**src/rtl/dragon_pkg.sv**
```systemverilog
// dragon_pkg: shared widths, direction codes, scan FSM states and position compare
package dragon_pkg;
  localparam int POS_W = 8;
  localparam int DIR_W = 2;
  localparam logic [DIR_W-1:0] DIR_UP    = 2'b00;
  localparam logic [DIR_W-1:0] DIR_RIGHT = 2'b01;
  localparam logic [DIR_W-1:0] DIR_DOWN  = 2'b10;
  localparam logic [DIR_W-1:0] DIR_LEFT  = 2'b11;
  typedef enum logic [1:0] {ST_IDLE, ST_SCAN, ST_DONE} state_e;
  function automatic logic pos_eq(input logic [POS_W-1:0] a, input logic [POS_W-1:0] b);
    return a == b;
  endfunction
endpackage

```
**src/rtl/dragon_seg_scanner.sv**
```systemverilog
// dragon_seg_scanner: walks one segment slot per cycle after a shift and pulses the hit result in DONE.
// DRAGON_SELF_COLLIDE_EN adds a head-versus-body comparator and the self_hit pulse.
module dragon_seg_scanner import dragon_pkg::*; #(
  parameter int MAX_SEGMENTS = 8
) (
  input  logic                          clk,
  input  logic                          reset,
  input  logic                          start,
  input  logic [POS_W*MAX_SEGMENTS-1:0] seg_pos,
  input  logic [3:0]                    length,
  input  logic [POS_W-1:0]              player_pos,
`ifdef DRAGON_SELF_COLLIDE_EN
  input  logic [POS_W-1:0]              head_pos,
  output logic                          self_hit,
`endif
  output logic                          player_hit,
  output logic                          busy
);
  state_e state_q, state_d;
  logic [3:0] idx_q, idx_d;
  logic hit_q, hit_d, player_hit_q, player_hit_d;
  logic [POS_W-1:0] cur;
  logic in_len, last;
  always_comb begin
    cur = '0;
    for (int i = 0; i < MAX_SEGMENTS; i++)
      if (idx_q == 4'(i)) cur = seg_pos[i*POS_W +: POS_W];
  end
  assign in_len = idx_q < length;
  assign last   = idx_q == 4'(MAX_SEGMENTS - 1);
  always_comb begin
    state_d      = state_q;
    idx_d        = idx_q;
    hit_d        = hit_q;
    player_hit_d = 1'b0;
    case (state_q)
      ST_IDLE: if (start) begin
        state_d = ST_SCAN;
        idx_d   = '0;
        hit_d   = 1'b0;
      end
      ST_SCAN: begin
        hit_d        = hit_q | (in_len & pos_eq(cur, player_pos));
        idx_d        = last ? idx_q : idx_q + 4'd1;
        state_d      = last ? ST_DONE : ST_SCAN;
        player_hit_d = last & hit_d;
      end
      default: state_d = ST_IDLE;
    endcase
  end
  always_ff @(posedge clk or negedge reset) begin
    if (!reset) begin
      state_q      <= ST_IDLE;
      idx_q        <= '0;
      hit_q        <= 1'b0;
      player_hit_q <= 1'b0;
    end else begin
      state_q      <= state_d;
      idx_q        <= idx_d;
      hit_q        <= hit_d;
      player_hit_q <= player_hit_d;
    end
  end
  assign player_hit = player_hit_q;
  assign busy       = state_q != ST_IDLE;
`ifdef DRAGON_SELF_COLLIDE_EN
  // Segment 0 always trails the head by one move, so it cannot count as a self collision.
  logic self_acc_q, self_acc_d, self_hit_q, self_hit_d;
  always_comb begin
    self_acc_d = (state_q == ST_IDLE && start) ? 1'b0 : self_acc_q;
    self_hit_d = 1'b0;
    if (state_q == ST_SCAN) begin
      self_acc_d = self_acc_q | (in_len & (idx_q != 4'd0) & pos_eq(cur, head_pos));
      self_hit_d = last & self_acc_d;
    end
  end
  always_ff @(posedge clk or negedge reset) begin
    if (!reset) begin
      self_acc_q <= 1'b0;
      self_hit_q <= 1'b0;
    end else begin
      self_acc_q <= self_acc_d;
      self_hit_q <= self_hit_d;
    end
  end
  assign self_hit = self_hit_q;
`endif
endmodule

```
**src/rtl/dragon_body.sv**
```systemverilog
// dragon_body: shift-register trail of body segments behind the head, with grow/shrink and player-hit scan.
// Optional DRAGON_SELF_COLLIDE_EN adds the self_hit output.
module dragon_body import dragon_pkg::*; #(
  parameter int MAX_SEGMENTS = 8,
  parameter int INIT_LENGTH  = 3
) (
  input  logic                          clk,
  input  logic                          reset,
  input  logic [POS_W-1:0]              head_pos,
  input  logic [DIR_W-1:0]              head_dir,
  input  logic [POS_W-1:0]              player_pos,
  input  logic                          grow,
  input  logic                          shrink,
  output logic [POS_W*MAX_SEGMENTS-1:0] segment_pos,
  output logic [DIR_W*MAX_SEGMENTS-1:0] segment_dir,
  output logic [MAX_SEGMENTS-1:0]       active_mask,
  output logic [3:0]                    length,
  output logic                          dead,
  output logic                          player_hit,
`ifdef DRAGON_SELF_COLLIDE_EN
  output logic                          self_hit,
`endif
  output logic                          busy
);
  localparam logic [3:0] LEN_MAX  = 4'(MAX_SEGMENTS);
  localparam logic [3:0] LEN_INIT = 4'(INIT_LENGTH);
  logic [POS_W-1:0] head_pos_q, head_pos_d;
  logic [DIR_W-1:0] head_dir_q, head_dir_d;
  logic [POS_W*MAX_SEGMENTS-1:0] seg_pos_q, seg_pos_d;
  logic [DIR_W*MAX_SEGMENTS-1:0] seg_dir_q, seg_dir_d;
  logic [3:0] len_q, len_d;
  logic grow_pend_q, grow_pend_d, shrink_pend_q, shrink_pend_d;
  logic shift;
  // Moves arriving while a scan runs leave a head mismatch that is serviced once IDLE returns.
  assign shift = !busy && (head_pos != head_pos_q);
  always_comb begin
    head_pos_d    = shift ? head_pos : head_pos_q;
    head_dir_d    = shift ? head_dir : head_dir_q;
    seg_pos_d     = shift ? {seg_pos_q[POS_W*(MAX_SEGMENTS-1)-1:0], head_pos_q} : seg_pos_q;
    seg_dir_d     = shift ? {seg_dir_q[DIR_W*(MAX_SEGMENTS-1)-1:0], head_dir_q} : seg_dir_q;
    len_d         = (!shift || grow_pend_q == shrink_pend_q) ? len_q :
                    grow_pend_q ? ((len_q == LEN_MAX) ? len_q : len_q + 4'd1) :
                    ((len_q == 4'd0) ? len_q : len_q - 4'd1);
    grow_pend_d   = (grow_pend_q & ~shift) | grow;
    shrink_pend_d = (shrink_pend_q & ~shift) | shrink;
  end
  always_ff @(posedge clk or negedge reset) begin
    if (!reset) begin
      head_pos_q    <= '0;
      head_dir_q    <= '0;
      seg_pos_q     <= '0;
      seg_dir_q     <= '0;
      len_q         <= LEN_INIT;
      grow_pend_q   <= 1'b0;
      shrink_pend_q <= 1'b0;
    end else begin
      head_pos_q    <= head_pos_d;
      head_dir_q    <= head_dir_d;
      seg_pos_q     <= seg_pos_d;
      seg_dir_q     <= seg_dir_d;
      len_q         <= len_d;
      grow_pend_q   <= grow_pend_d;
      shrink_pend_q <= shrink_pend_d;
    end
  end
  for (genvar i = 0; i < MAX_SEGMENTS; i++) begin : g_mask
    assign active_mask[i] = 4'(i) < len_q;
  end
  assign segment_pos = seg_pos_q;
  assign segment_dir = seg_dir_q;
  assign length      = len_q;
  assign dead        = len_q == 4'd0;
  dragon_seg_scanner #(.MAX_SEGMENTS(MAX_SEGMENTS)) u_scan (
    .clk        (clk),
    .reset      (reset),
    .start      (shift),
    .seg_pos    (seg_pos_q),
    .length     (len_q),
    .player_pos (player_pos),
`ifdef DRAGON_SELF_COLLIDE_EN
    .head_pos   (head_pos_q),
    .self_hit   (self_hit),
`endif
    .player_hit (player_hit),
    .busy       (busy)
  );
endmodule
```
**config.mk**
```make
export PLATFORM = ihp-sg13g2
export DESIGN_NAME = dragon_body
export DESIGN_NICKNAME = d
export VERILOG_FILES = /design/src/rtl/dragon_pkg.sv /design/src/rtl/dragon_seg_scanner.sv /design/src/rtl/dragon_body.sv
export SDC_FILE = /design/constraint.sdc
export NUM_CORES = 1
export LEC_CHECK = 0
export BUFFER_PORTS_ARGS = -buffer_cell sg13g2_buf_1
export CORE_UTILIZATION = 27
export DETAILED_ROUTE_END_ITERATION = 10
export PLACE_DENSITY = 0.54
export SLEW_MARGIN = 20
export SYNTH_ARGS = -nofsm -noshare
export SYNTH_HDL_FRONTEND = slang
export SYNTH_SLANG_ARGS = --single-unit
```
**constraint.sdc**
```tcl
create_clock -name clk -period 4.2 [get_ports clk]
set_clock_uncertainty 0.15 [all_clocks]
set_input_delay 0.42 -clock clk [delete_from_list [all_inputs] [get_ports clk]]
set_output_delay 0.42 -clock clk [all_outputs]
set_load 0.05 [all_outputs]
```
==> results.cfg, run 1 <==
[critical_path]
crit_chain = xor2_1 > nor4_1 > a21o_1 > buf_1 > buf_1 > buf_1 > mux2_1
path_common_cell = buf_1
arrival_ns = 1.99
critPathRequiredTime_ns = 4.23
worstSetupPathType = reg2reg
critPathLaunchType = register
end_kind = register
slowest_delay_ns = 0.26
cp_slowest_cell = a21o_1
crit_fanout = 8

[clocking]
clockBufferDepth = 2
cts_resized = 0
htreeDepth = 4
cts-root-buf = buf_8
numCtsBuffers = 17
cts.sink_count = 104
ctsHoldBuffers = 0
path_clk_slew_ns = 0.03
cts_setup_buffers = 0
cts_tree = done
worstSkewPairLatency_ns = 0.30

[floorplanning]
tap_cells = 0
die-area_um2 = 47690
num_rows = 48
num_io_pins = 117
fp.dieW_um = 218.4
fp.coreArea_um2 = 33180
start_util_pct = 27.36
die_height_um = 218.4

[run_status]
violations = max-fanout violations
status = finished with violations

[synthesis]
yosysSeqAreaShare_pct = 56.12
muxShareOfSynthArea_pct = 22.74
synth-compound-area-share_pct = 4.972
avgSynthCellArea_um2 = 23.52
synth_fp_nets = 408
yosys.area_share.xor_xnor_pct = 3.517
synth_seq_cells = 104
netlist_area_um2 = 9079
synth-simple-area-share_pct = 7.634
ys_warn_count = 1
synth_cell_types = 33
syn-instance-count = 386
synth_comb_area_leader = multiplexers

[drt]
drt.antenna.violating_nets = 0
routed_via_density = 6.083
vias = 3291
detail_route.wl_per_cell_um = 34.43
wirelength_um = 18630
post-route-drc-count = 0
dr.pass1.iters = 4
first_iter_violations = 108

[grt]
grt_first_pass_wirelength_um = 28180
grt_pass1_vias = 3652
grt_start_max_net_pins = 17
overflow = 0
grt.total_usage_pct = 5.373
antenna_found_initial = 0

[timing]
relSlewSlack_pct = 89.54
fin_crit_ns = 1.956
fin_setup_tns_ns = 0
drv_fanout = 1
finalCritPeriodShare_pct = 46.56
setup_viol = 0
fmax_ghz = 0.5114
grt_setup_unrepaired = false
hold_violations = 0
tightest_slew_ns = 0.2623
drv_slew = 0

[finish]
final_nets = 557
area_delta_synth_final_pct = 17.03
layout-drive-gt1-share_pct = 4.251
diodes = 0

[power]
cellLeakagePower_nw = 1473
peakVddDrop_uv = 3979
fin_total_pwr_mw = 5.427
p_per_area_nw_per_um2 = 510.7

[place]
portBuffers = 116
gp_congestion = 0.5161
hpwlAfterDp_um = 14950

[flow_run]
drv_cap = 0

[min_path]
hp-class = in2reg
==> cells by family after synthesis <==
group,Yosys count
flip-flops,104
multiplexers,105
AO/OA/AOI/OAI,42
XOR/XNOR,22
AND/OR/NAND/NOR,74
buffers and inverters,39
==> final timing paths <==
check | cells after the start | slack, ns | endpoint | from
worst max-delay path | 7 | 2.24 | segment_pos[24]$_DFFE_PN0P_ | head_pos_q[1]$_DFFE_PN0P_
worst min-delay path | 2 | 0.13 | shrink_pend_q$_DFF_PN0_ | shrink
worst max register to register | 7 | 2.24 | segment_pos[24]$_DFFE_PN0P_ | head_pos_q[1]$_DFFE_PN0P_
worst min register to register | 2 | 0.14 | u_scan.hit_q$_DFFE_PN0P_ | u_scan.hit_q$_DFFE_PN0P_
max in group asynchronous | 5 | 2.58 | head_pos_q[6]$_DFFE_PN0P_ | reset
min in group asynchronous | 1 | 0.31 | segment_pos[35]$_DFFE_PN0P_ | reset
==> sequential cells by signal, summed over array words and instances, names as in the netlist <==
| signal | cells |
|---|---|
| segment_pos | 64 |
| segment_dir | 16 |
| head_pos_q | 8 |
| length | 4 |
| u_scan.idx_q | 4 |
| head_dir_q | 2 |
| u_scan.state_q | 2 |
| grow_pend_q | 1 |
| shrink_pend_q | 1 |
| u_scan.hit_q | 1 |
| u_scan.player_hit | 1 |
==> Yosys cell counts <==
cell type | instances | share of area, %
a21oi_1 | 10 | 1.0
nor2b_1 | 5 | 0.50
a22oi_1 | 11 | 1.3
and3_1 | 3 | 0.42
or2_1 | 2 | 0.20
nand2_1 | 9 | 0.72
nand3_1 | 5 | 0.50
xor2_1 | 11 | 1.8
buf_1 | 6 | 0.48
inv_2 | 1 | 0.080
mux4_1 | 8 | 3.4
nand2b_1 | 9 | 0.90
xnor2_1 | 11 | 1.8
nor2b_2 | 3 | 0.42
and2_1 | 4 | 0.40
nand4_1 | 3 | 0.36
a221oi_1 | 4 | 0.64
nor2_1 | 19 | 1.5
buf_2 | 14 | 1.4
mux2_1 | 97 | 19
o21ai_1 | 9 | 0.90
nor4_2 | 1 | 0.24
dfrbpq_1 | 104 | 56
or4_1 | 1 | 0.16
inv_1 | 10 | 0.60
buf_4 | 1 | 0.16
a21o_1 | 8 | 1.1
buf_16 | 2 | 1.0
nor3_2 | 1 | 0.18
buf_8 | 5 | 1.3
nor4_1 | 3 | 0.36
nor3_1 | 2 | 0.20
nand3b_1 | 4 | 0.56
==> layout by cell type, fill, tap and decap left out, types with 4 or more instances in the layout <==
cell	n
buf_16	16
a21o_1	8
nor2_1	19
a22oi_1	11
nor2b_1	5
dfrbpq_1	104
nand3_1	5
nand2_1	9
and2_1	4
mux4_1	8
nand2b_1	9
a221oi_1	4
xnor2_1	11
buf_1	158
xor2_1	11
nand3b_1	4
a21oi_1	10
mux2_1	97
o21ai_1	9
inv_1	18
==> metal layers <==
metal   share of wire [%]  global-route usage (%)  routed length [um]  vias to the layer above
Metal5                  0                       0                   0                        -
Metal4               0.66                       0                 123                        0
Metal3                 47                   9.038                8730                       31
Metal2                 52                   12.82                9772                     1492
Metal1                  -                       -                   -                     1768
==> per-stage QoR <==
| step | hold WS (ns) | utilization [%] | cells | setup WS, ns | area [um^2] |
|---|---|---|---|---|---|
| 4_1_cts | 0.1117 | 32.02 | 541 | 2.193 | 10630 |
| 6_report | 0.1275 | 32.02 | 541 | 2.244 | 10630 |
| 3_3_place_gp | 0.1253 | 29.63 | 516 | 1.954 | 9832 |
| 5_1_grt | 0.1033 | 32.02 | 541 | 2.055 | 10630 |
| 2_1_floorplan | 0.1125 | - | 386 | 2.151 | 9079 |
| 3_5_place_dp | 0.1340 | 29.63 | 516 | 1.932 | 9832 |
==> power breakdown <==
part	internal (mW)	switching (mW)	total, mW
clock network	0.576	0.296	0.873
logic	0.865	1.35	2.22
registers	2.02	0.313	2.34
total	3.47	1.96	5.43
==> layout make-up <==
class	instances	area (um^2)
fillers	2146	22560
flip-flops and latches	104	5095
multi-input cells	243	3529
repair buffers	158	1147
clock buffers	17	749.3
inverters	11	61.69
clock inverters	8	43.55
==> critical path: cells and delay by family (launching register included) <==
family	cells	cell delay [ns]
buffers and inverters	3	0.73
AND/OR/NAND/NOR	1	0.17
flip-flops	1	0.21
multiplexers	1	0.21
XOR/XNOR	1	0.11
AO/OA/AOI/OAI	1	0.26
Note: power is estimated with default switching activity, not from simulation.
==> run 2: changes to the inputs <==
Clock period 4.2 ns to 1.8 ns, I/O delays scaled along.
==> run 2 against run 1 <==
Net effect: the flow still finishes with violations (max-fanout violations); total power increased by 140%; clock-buffer cell count did not move; critical path depth up 2; combinational power rose by 140%; hold slack got worse by 0.10 ns; die area is the same; critical path type is now in2reg; largest cell class unchanged.
==> results.cfg, run 2 (same netlist as run 1, synthesis figures left out) <==
[floorplanning]
start_util_pct = 27.36
num_rows = 48
num_io_pins = 117
die-area_um2 = 47690
tap_cells = 0
die_height_um = 218.4
fp.dieW_um = 218.4
fp.coreArea_um2 = 33180

[critical_path]
path_common_cell = buf_1
r2r_slack_ns = 0.14
slowest_delay_ns = 0.35
cp_slowest_cell = dlygate4sd3_1
rr_worst_depth = 9
critPathLaunchType = input pin
timing.rr.end = u_scan.hit_q$_DFFE_PN0P_
crit_chain = dlygate4sd3_1 > buf_1 > xor2_1 > nor4_1 > a21o_1 > buf_8 > buf_4 > buf_1 > mux2_1
worstSetupPathType = in2reg
end_kind = register
crit_fanout = 7
arrival_ns = 1.69
r2r-start = u_scan.idx_q[2]$_DFFE_PN0P_
critPathRequiredTime_ns = 1.83

[grt]
antenna_found_initial = 0
overflow = 0
grt_pass1_vias = 3802
grt_start_max_net_pins = 17
grt.total_usage_pct = 5.462
grt_first_pass_wirelength_um = 28670

[clocking]
htreeDepth = 4
path_clk_slew_ns = 0.03
cts_tree = done
cts-root-buf = buf_8
worstSkewPairLatency_ns = 0.30
clockBufferDepth = 2
numCtsBuffers = 17
cts.sink_count = 104

[timing]
tightest_slew_ns = 0.2640
setup_viol = 0
hold_violations = 0
grt_setup_unrepaired = false
finalCritPeriodShare_pct = 92.39
drv_fanout = 1
drv_slew = 0
fin_setup_tns_ns = 0
fmax_ghz = 0.6013
fin_crit_ns = 1.663
relSlewSlack_pct = 89.47

[power]
power_frac_seq_pct = 42.1
cellLeakagePower_nw = 1453
peakVddDrop_uv = 31810
combPwrFrac_pct = 42.1
p_per_area_nw_per_um2 = 1166
switching_power_mw = 4.653
clock_power_share_pct = 15.8
p_int_mw = 8.232
swShare_pct = 36.11

[drt]
detail_route.wl_per_cell_um = 33.73
wirelength_um = 19290
drt.antenna.violating_nets = 0
vias = 3392
first_iter_violations = 119
routed_via_density = 5.930
dr.pass1.iters = 4
post-route-drc-count = 0

[finish]
utilization_pct = 33.31
layout_common_cells = buf_1, dfrbpq_1, mux2_1
layout_commonest_cell = buf_1
largest_register_ff_count = 64
layout-drive-gt1-share_pct = 8.566
final_nets = 588
area_delta_synth_final_pct = 21.74
diodes = 0

[run_status]
violations = max-fanout violations
status = finished with violations

[place]
portBuffers = 116
gp_congestion = 0.5297
hpwlAfterDp_um = 15560

[flow_run]
drv_cap = 0

[min_path]
hold_end = u_scan.hit_q$_DFFE_PN0P_
hp-start = player_pos[6]
hold_depth = 4
hp-class = in2reg
==> run 2: changes by cell type in the layout (fill, tap and decap cells not counted), sizes merged <==
cell	previous run	this run
dlygate4sd3	0	12
buf	175	194
==> run 2: what timing repair did <==
action | in CTS | in global routing
endpoints found under the hold margin | 12 | 0
hold buffers | 12 | 0
resized for setup | 0 | 1
setup buffers | 0 | 3
setup endpoints to repair | 0 | 2
==> run 2: area by class of cell <==
| cell class | instances | area, um^2 |
|---|---|---|
| timing repair buffer | 189 | 1569 |
| inverter | 11 | 61.69 |
| clock buffer | 17 | 749.3 |
| fill | 2124 | 22130 |
| sequential | 104 | 5097 |
| multi-input combinational | 243 | 3533 |
| clock inverter | 8 | 43.55 |
==> run 2: power groups by stage <==
stage,combinational (mW),clock (mW),sequential [mW]
6_report,5.42,2.04,5.42
3_3_place_gp,5.41,0,5.44
2_1_floorplan,2.91,0,6.69
3_5_place_dp,5.45,0,5.47
5_1_grt,5.79,2.17,5.57
4_1_cts,5.48,2.09,5.45
==> run 2: worst max-delay path by stage <==
stage | endpoint | start | cells after the start | slack [ns]
finish | segment_pos[30]$_DFFE_PN0P_ | head_pos[6] | 9 | 0.14
global route | u_scan.hit_q$_DFFE_PN0P_ | u_scan.idx_q[2]$_DFFE_PN0P_ | 7 | 0.004
CTS | u_scan.hit_q$_DFFE_PN0P_ | u_scan.idx_q[1]$_DFFE_PN0P_ | 8 | 0.13
detailed placement | u_scan.hit_q$_DFFE_PN0P_ | u_scan.idx_q[1]$_DFFE_PN0P_ | 8 | 0.15
global placement | u_scan.hit_q$_DFFE_PN0P_ | u_scan.idx_q[2]$_DFFE_PN0P_ | 7 | 0.19
floorplan | active_mask[0] | length[2]$_DFFE_PN0P_ | 5 | 0.21
==> run 2: critical path: cells and delay by family <==
family	cells	cell delay, ns
AO/OA/AOI/OAI	1	0.18
multiplexers	1	0.21
AND/OR/NAND/NOR	1	0.18
buffers and inverters	5	0.82
XOR/XNOR	1	0.11
==> run 2: metal layers <==
layer	vias to the layer above	wire, um	track usage (%)
Metal3	27	9345	9.619
Metal1	1827	-	-
Metal2	1538	9850	12.48
Metal5	-	0	0
Metal4	0	98	0
==> run 2: metrics by stage <==
stage          cell area, um^2  worst slack, ns  total power [mW]  cells  hold slack (ns)
6_report                 11050           0.1370             12.89    572          0.02718
5_1_grt                  11050         0.003951             13.53    572          0.02320
3_3_place_gp             10040           0.1928             10.85    532           0.1246
4_1_cts                  11030           0.1295             13.01    569          0.01921
3_5_place_dp             10040           0.1476             10.92    532           0.1285
2_1_floorplan             9083           0.2142             9.598    386           0.1125
==> run 3: changes to the inputs <==
--- a/config.mk
+++ b/config.mk
@@ -15 +15,2 @@
 export SYNTH_SLANG_ARGS = --single-unit
+export TNS_END_PERCENT = 5
--- a/constraint.sdc
+++ b/constraint.sdc
@@ -4,2 +4,2 @@
 set_output_delay 0.18 -clock clk [all_outputs]
-set_load 0.05 [all_outputs]
+set_load 0.01 [all_outputs]
==> run 3 against run 2 <==
Net effect: the run still ends with max-fanout violations unresolved; clock power about the same; sequential share of layout area down 0.20 points; flip-flop and latch count unchanged; combinational power down 27%; worst setup slack better by 0.015 ns; sequential power about the same; clock-buffer cell count unchanged; first-iteration DRC count down 13%; via count down 0.27%; cell count down 1.2%; critical path type is now reg2reg; critical endpoint is now u_scan.hit_q$_DFFE_PN0P_.
==> results.cfg, run 3 (same netlist as run 1, synthesis figures left out) <==
[floorplanning]
fp.dieW_um = 218.4
start_util_pct = 27.36
tap_cells = 0
num_io_pins = 117
die_height_um = 218.4
num_rows = 48
fp.coreArea_um2 = 33180
die-area_um2 = 47690

[timing]
finalCritPeriodShare_pct = 91.54
drv_fanout = 1
fin_setup_tns_ns = 0
relSlewSlack_pct = 88.40
drv_slew = 0
setup_viol = 0
hold_slack_ns = 0.04330
fin_crit_ns = 1.648
grt_setup_unrepaired = false
hold_violations = 0
tightest_slew_ns = 0.2907
fmax_ghz = 0.6069

[clocking]
cts-root-buf = buf_8
cts_tree = done
clockBufferDepth = 2
htreeDepth = 4
numCtsBuffers = 17
path_clk_slew_ns = 0.03
cts.sink_count = 104
worstSkewPairLatency_ns = 0.30

[critical_path]
critPathLaunchType = register
worstSetupPathType = reg2reg
path_buf_inv = 1
end_kind = register
critPathRequiredTime_ns = 1.81
path_common_cell = a221oi_1
cp_slowest_cell = dfrbpq_1
crit_fanout = 7
crit_chain = buf_2 > mux2_1 > a221oi_1 > nand3_1 > a221oi_1 > nand4_1 > o21ai_1
cp_top_family = compound AO/OA/AOI/OAI gates
slowest_delay_ns = 0.25
arrival_ns = 1.66

[place]
post-place-cells = 528
hpwlAfterDp_um = 15450
portBuffers = 116
gp_congestion = 0.5275

[drt]
detail_route.wl_per_cell_um = 33.87
dr.pass1.iters = 4
first_iter_violations = 103
drt.antenna.violating_nets = 0
vias = 3383
routed_via_density = 5.988
post-route-drc-count = 0
wirelength_um = 19130

[finish]
diodes = 0
fin_cells = 565
largest_register_ff_count = 64
layout-drive-gt1-share_pct = 9.027
layout_common_cells = buf_1, dfrbpq_1, mux2_1
final_nets = 581
area_delta_synth_final_pct = 22.26
layout_commonest_cell = buf_1

[flow_run]
drv_cap = 0

[run_status]
status = finished with violations
violations = max-fanout violations

[power]
p_per_area_nw_per_um2 = 1028
cellLeakagePower_nw = 1461
peakVddDrop_uv = 10520
fin_total_pwr_mw = 11.41

[grt]
overflow = 0
grt_pass1_vias = 3743
grt_start_max_net_pins = 17
grt.total_usage_pct = 5.511
grt_first_pass_wirelength_um = 29050
antenna_found_initial = 0

[min_path]
hp-class = in2reg
-- run 3: cell count changes in the layout (fill, tap and decap cells not counted), sizes merged --
cell / previous run / this run
buf: 194 / 187
-- run 3: metal layers --
layer / GRT usage [%] / vias to the layer above / wire [um]
Metal1: - / 1817 / -
Metal4: 0.1016 / 0 / 233
Metal5: 0 / - / 0
Metal3: 9.260 / 36 / 9094
Metal2: 13.06 / 1530 / 9806
-- run 3: timing repair --
item / in CTS / in global routing
gates resized for setup: 0 / 4
setup buffers: 0 / 0
hold buffers: 12 / 0
endpoints found under the hold margin: 12 / 0
setup endpoints to repair: 0 / 9
-- run 3: cell type report --
cell class | instances | area, um^2
flip-flops and latches | 104 | 5097
clock buffers | 17 | 749.3
multi-input cells | 243 | 3531
repair buffers | 182 | 1618
inverters | 11 | 61.69
fillers | 2090 | 22080
clock inverters | 8 | 43.55
-- run 3: path summary, 6_finish.rpt --
path | startpoint | endpoint | slack (ns) | depth (start not counted)
max | u_scan.idx_q[1]$_DFFE_PN0P_ | u_scan.hit_q$_DFFE_PN0P_ | 0.15 | 7
min | player_pos[6] | u_scan.hit_q$_DFFE_PN0P_ | 0.04 | 4
max reg2reg | u_scan.idx_q[1]$_DFFE_PN0P_ | u_scan.hit_q$_DFFE_PN0P_ | 0.15 | 7
min reg2reg | u_scan.hit_q$_DFFE_PN0P_ | u_scan.hit_q$_DFFE_PN0P_ | 0.15 | 2
max in group asynchronous | reset | segment_pos[56]$_DFFE_PN0P_ | 0.89 | 3
min in group asynchronous | reset | segment_pos[27]$_DFFE_PN0P_ | 0.15 | 1
-- run 3: worst register-to-register path: stages, from the launching register on --
cell and delay (ns):
dfrbpq_1 0.25, buf_2 0.15, mux2_1 0.18, a221oi_1 0.21, nand3_1 0.12, a221oi_1 0.17
nand4_1 0.16, o21ai_1 0.12
-- run 3: power by group --
group / switching, mW / total [mW] / internal (mW)
clock network: 0.687 / 2.03 / 1.34
registers: 0.723 / 5.45 / 4.73
logic: 1.71 / 3.93 / 2.22
-- run 3: stage by stage --
step / area (um^2) / worst slack (ns) / util [%]
final: 11100 / 0.1523 / 33.45
after global routing: 11100 / 0.008511 / 33.45
after CTS: 11090 / 0.01340 / 33.43
after detailed placement: 10100 / 0.002658 / 30.45
after global placement: 10100 / 0.1826 / 30.43
after floorplan: 9079 / 0.4065 / -
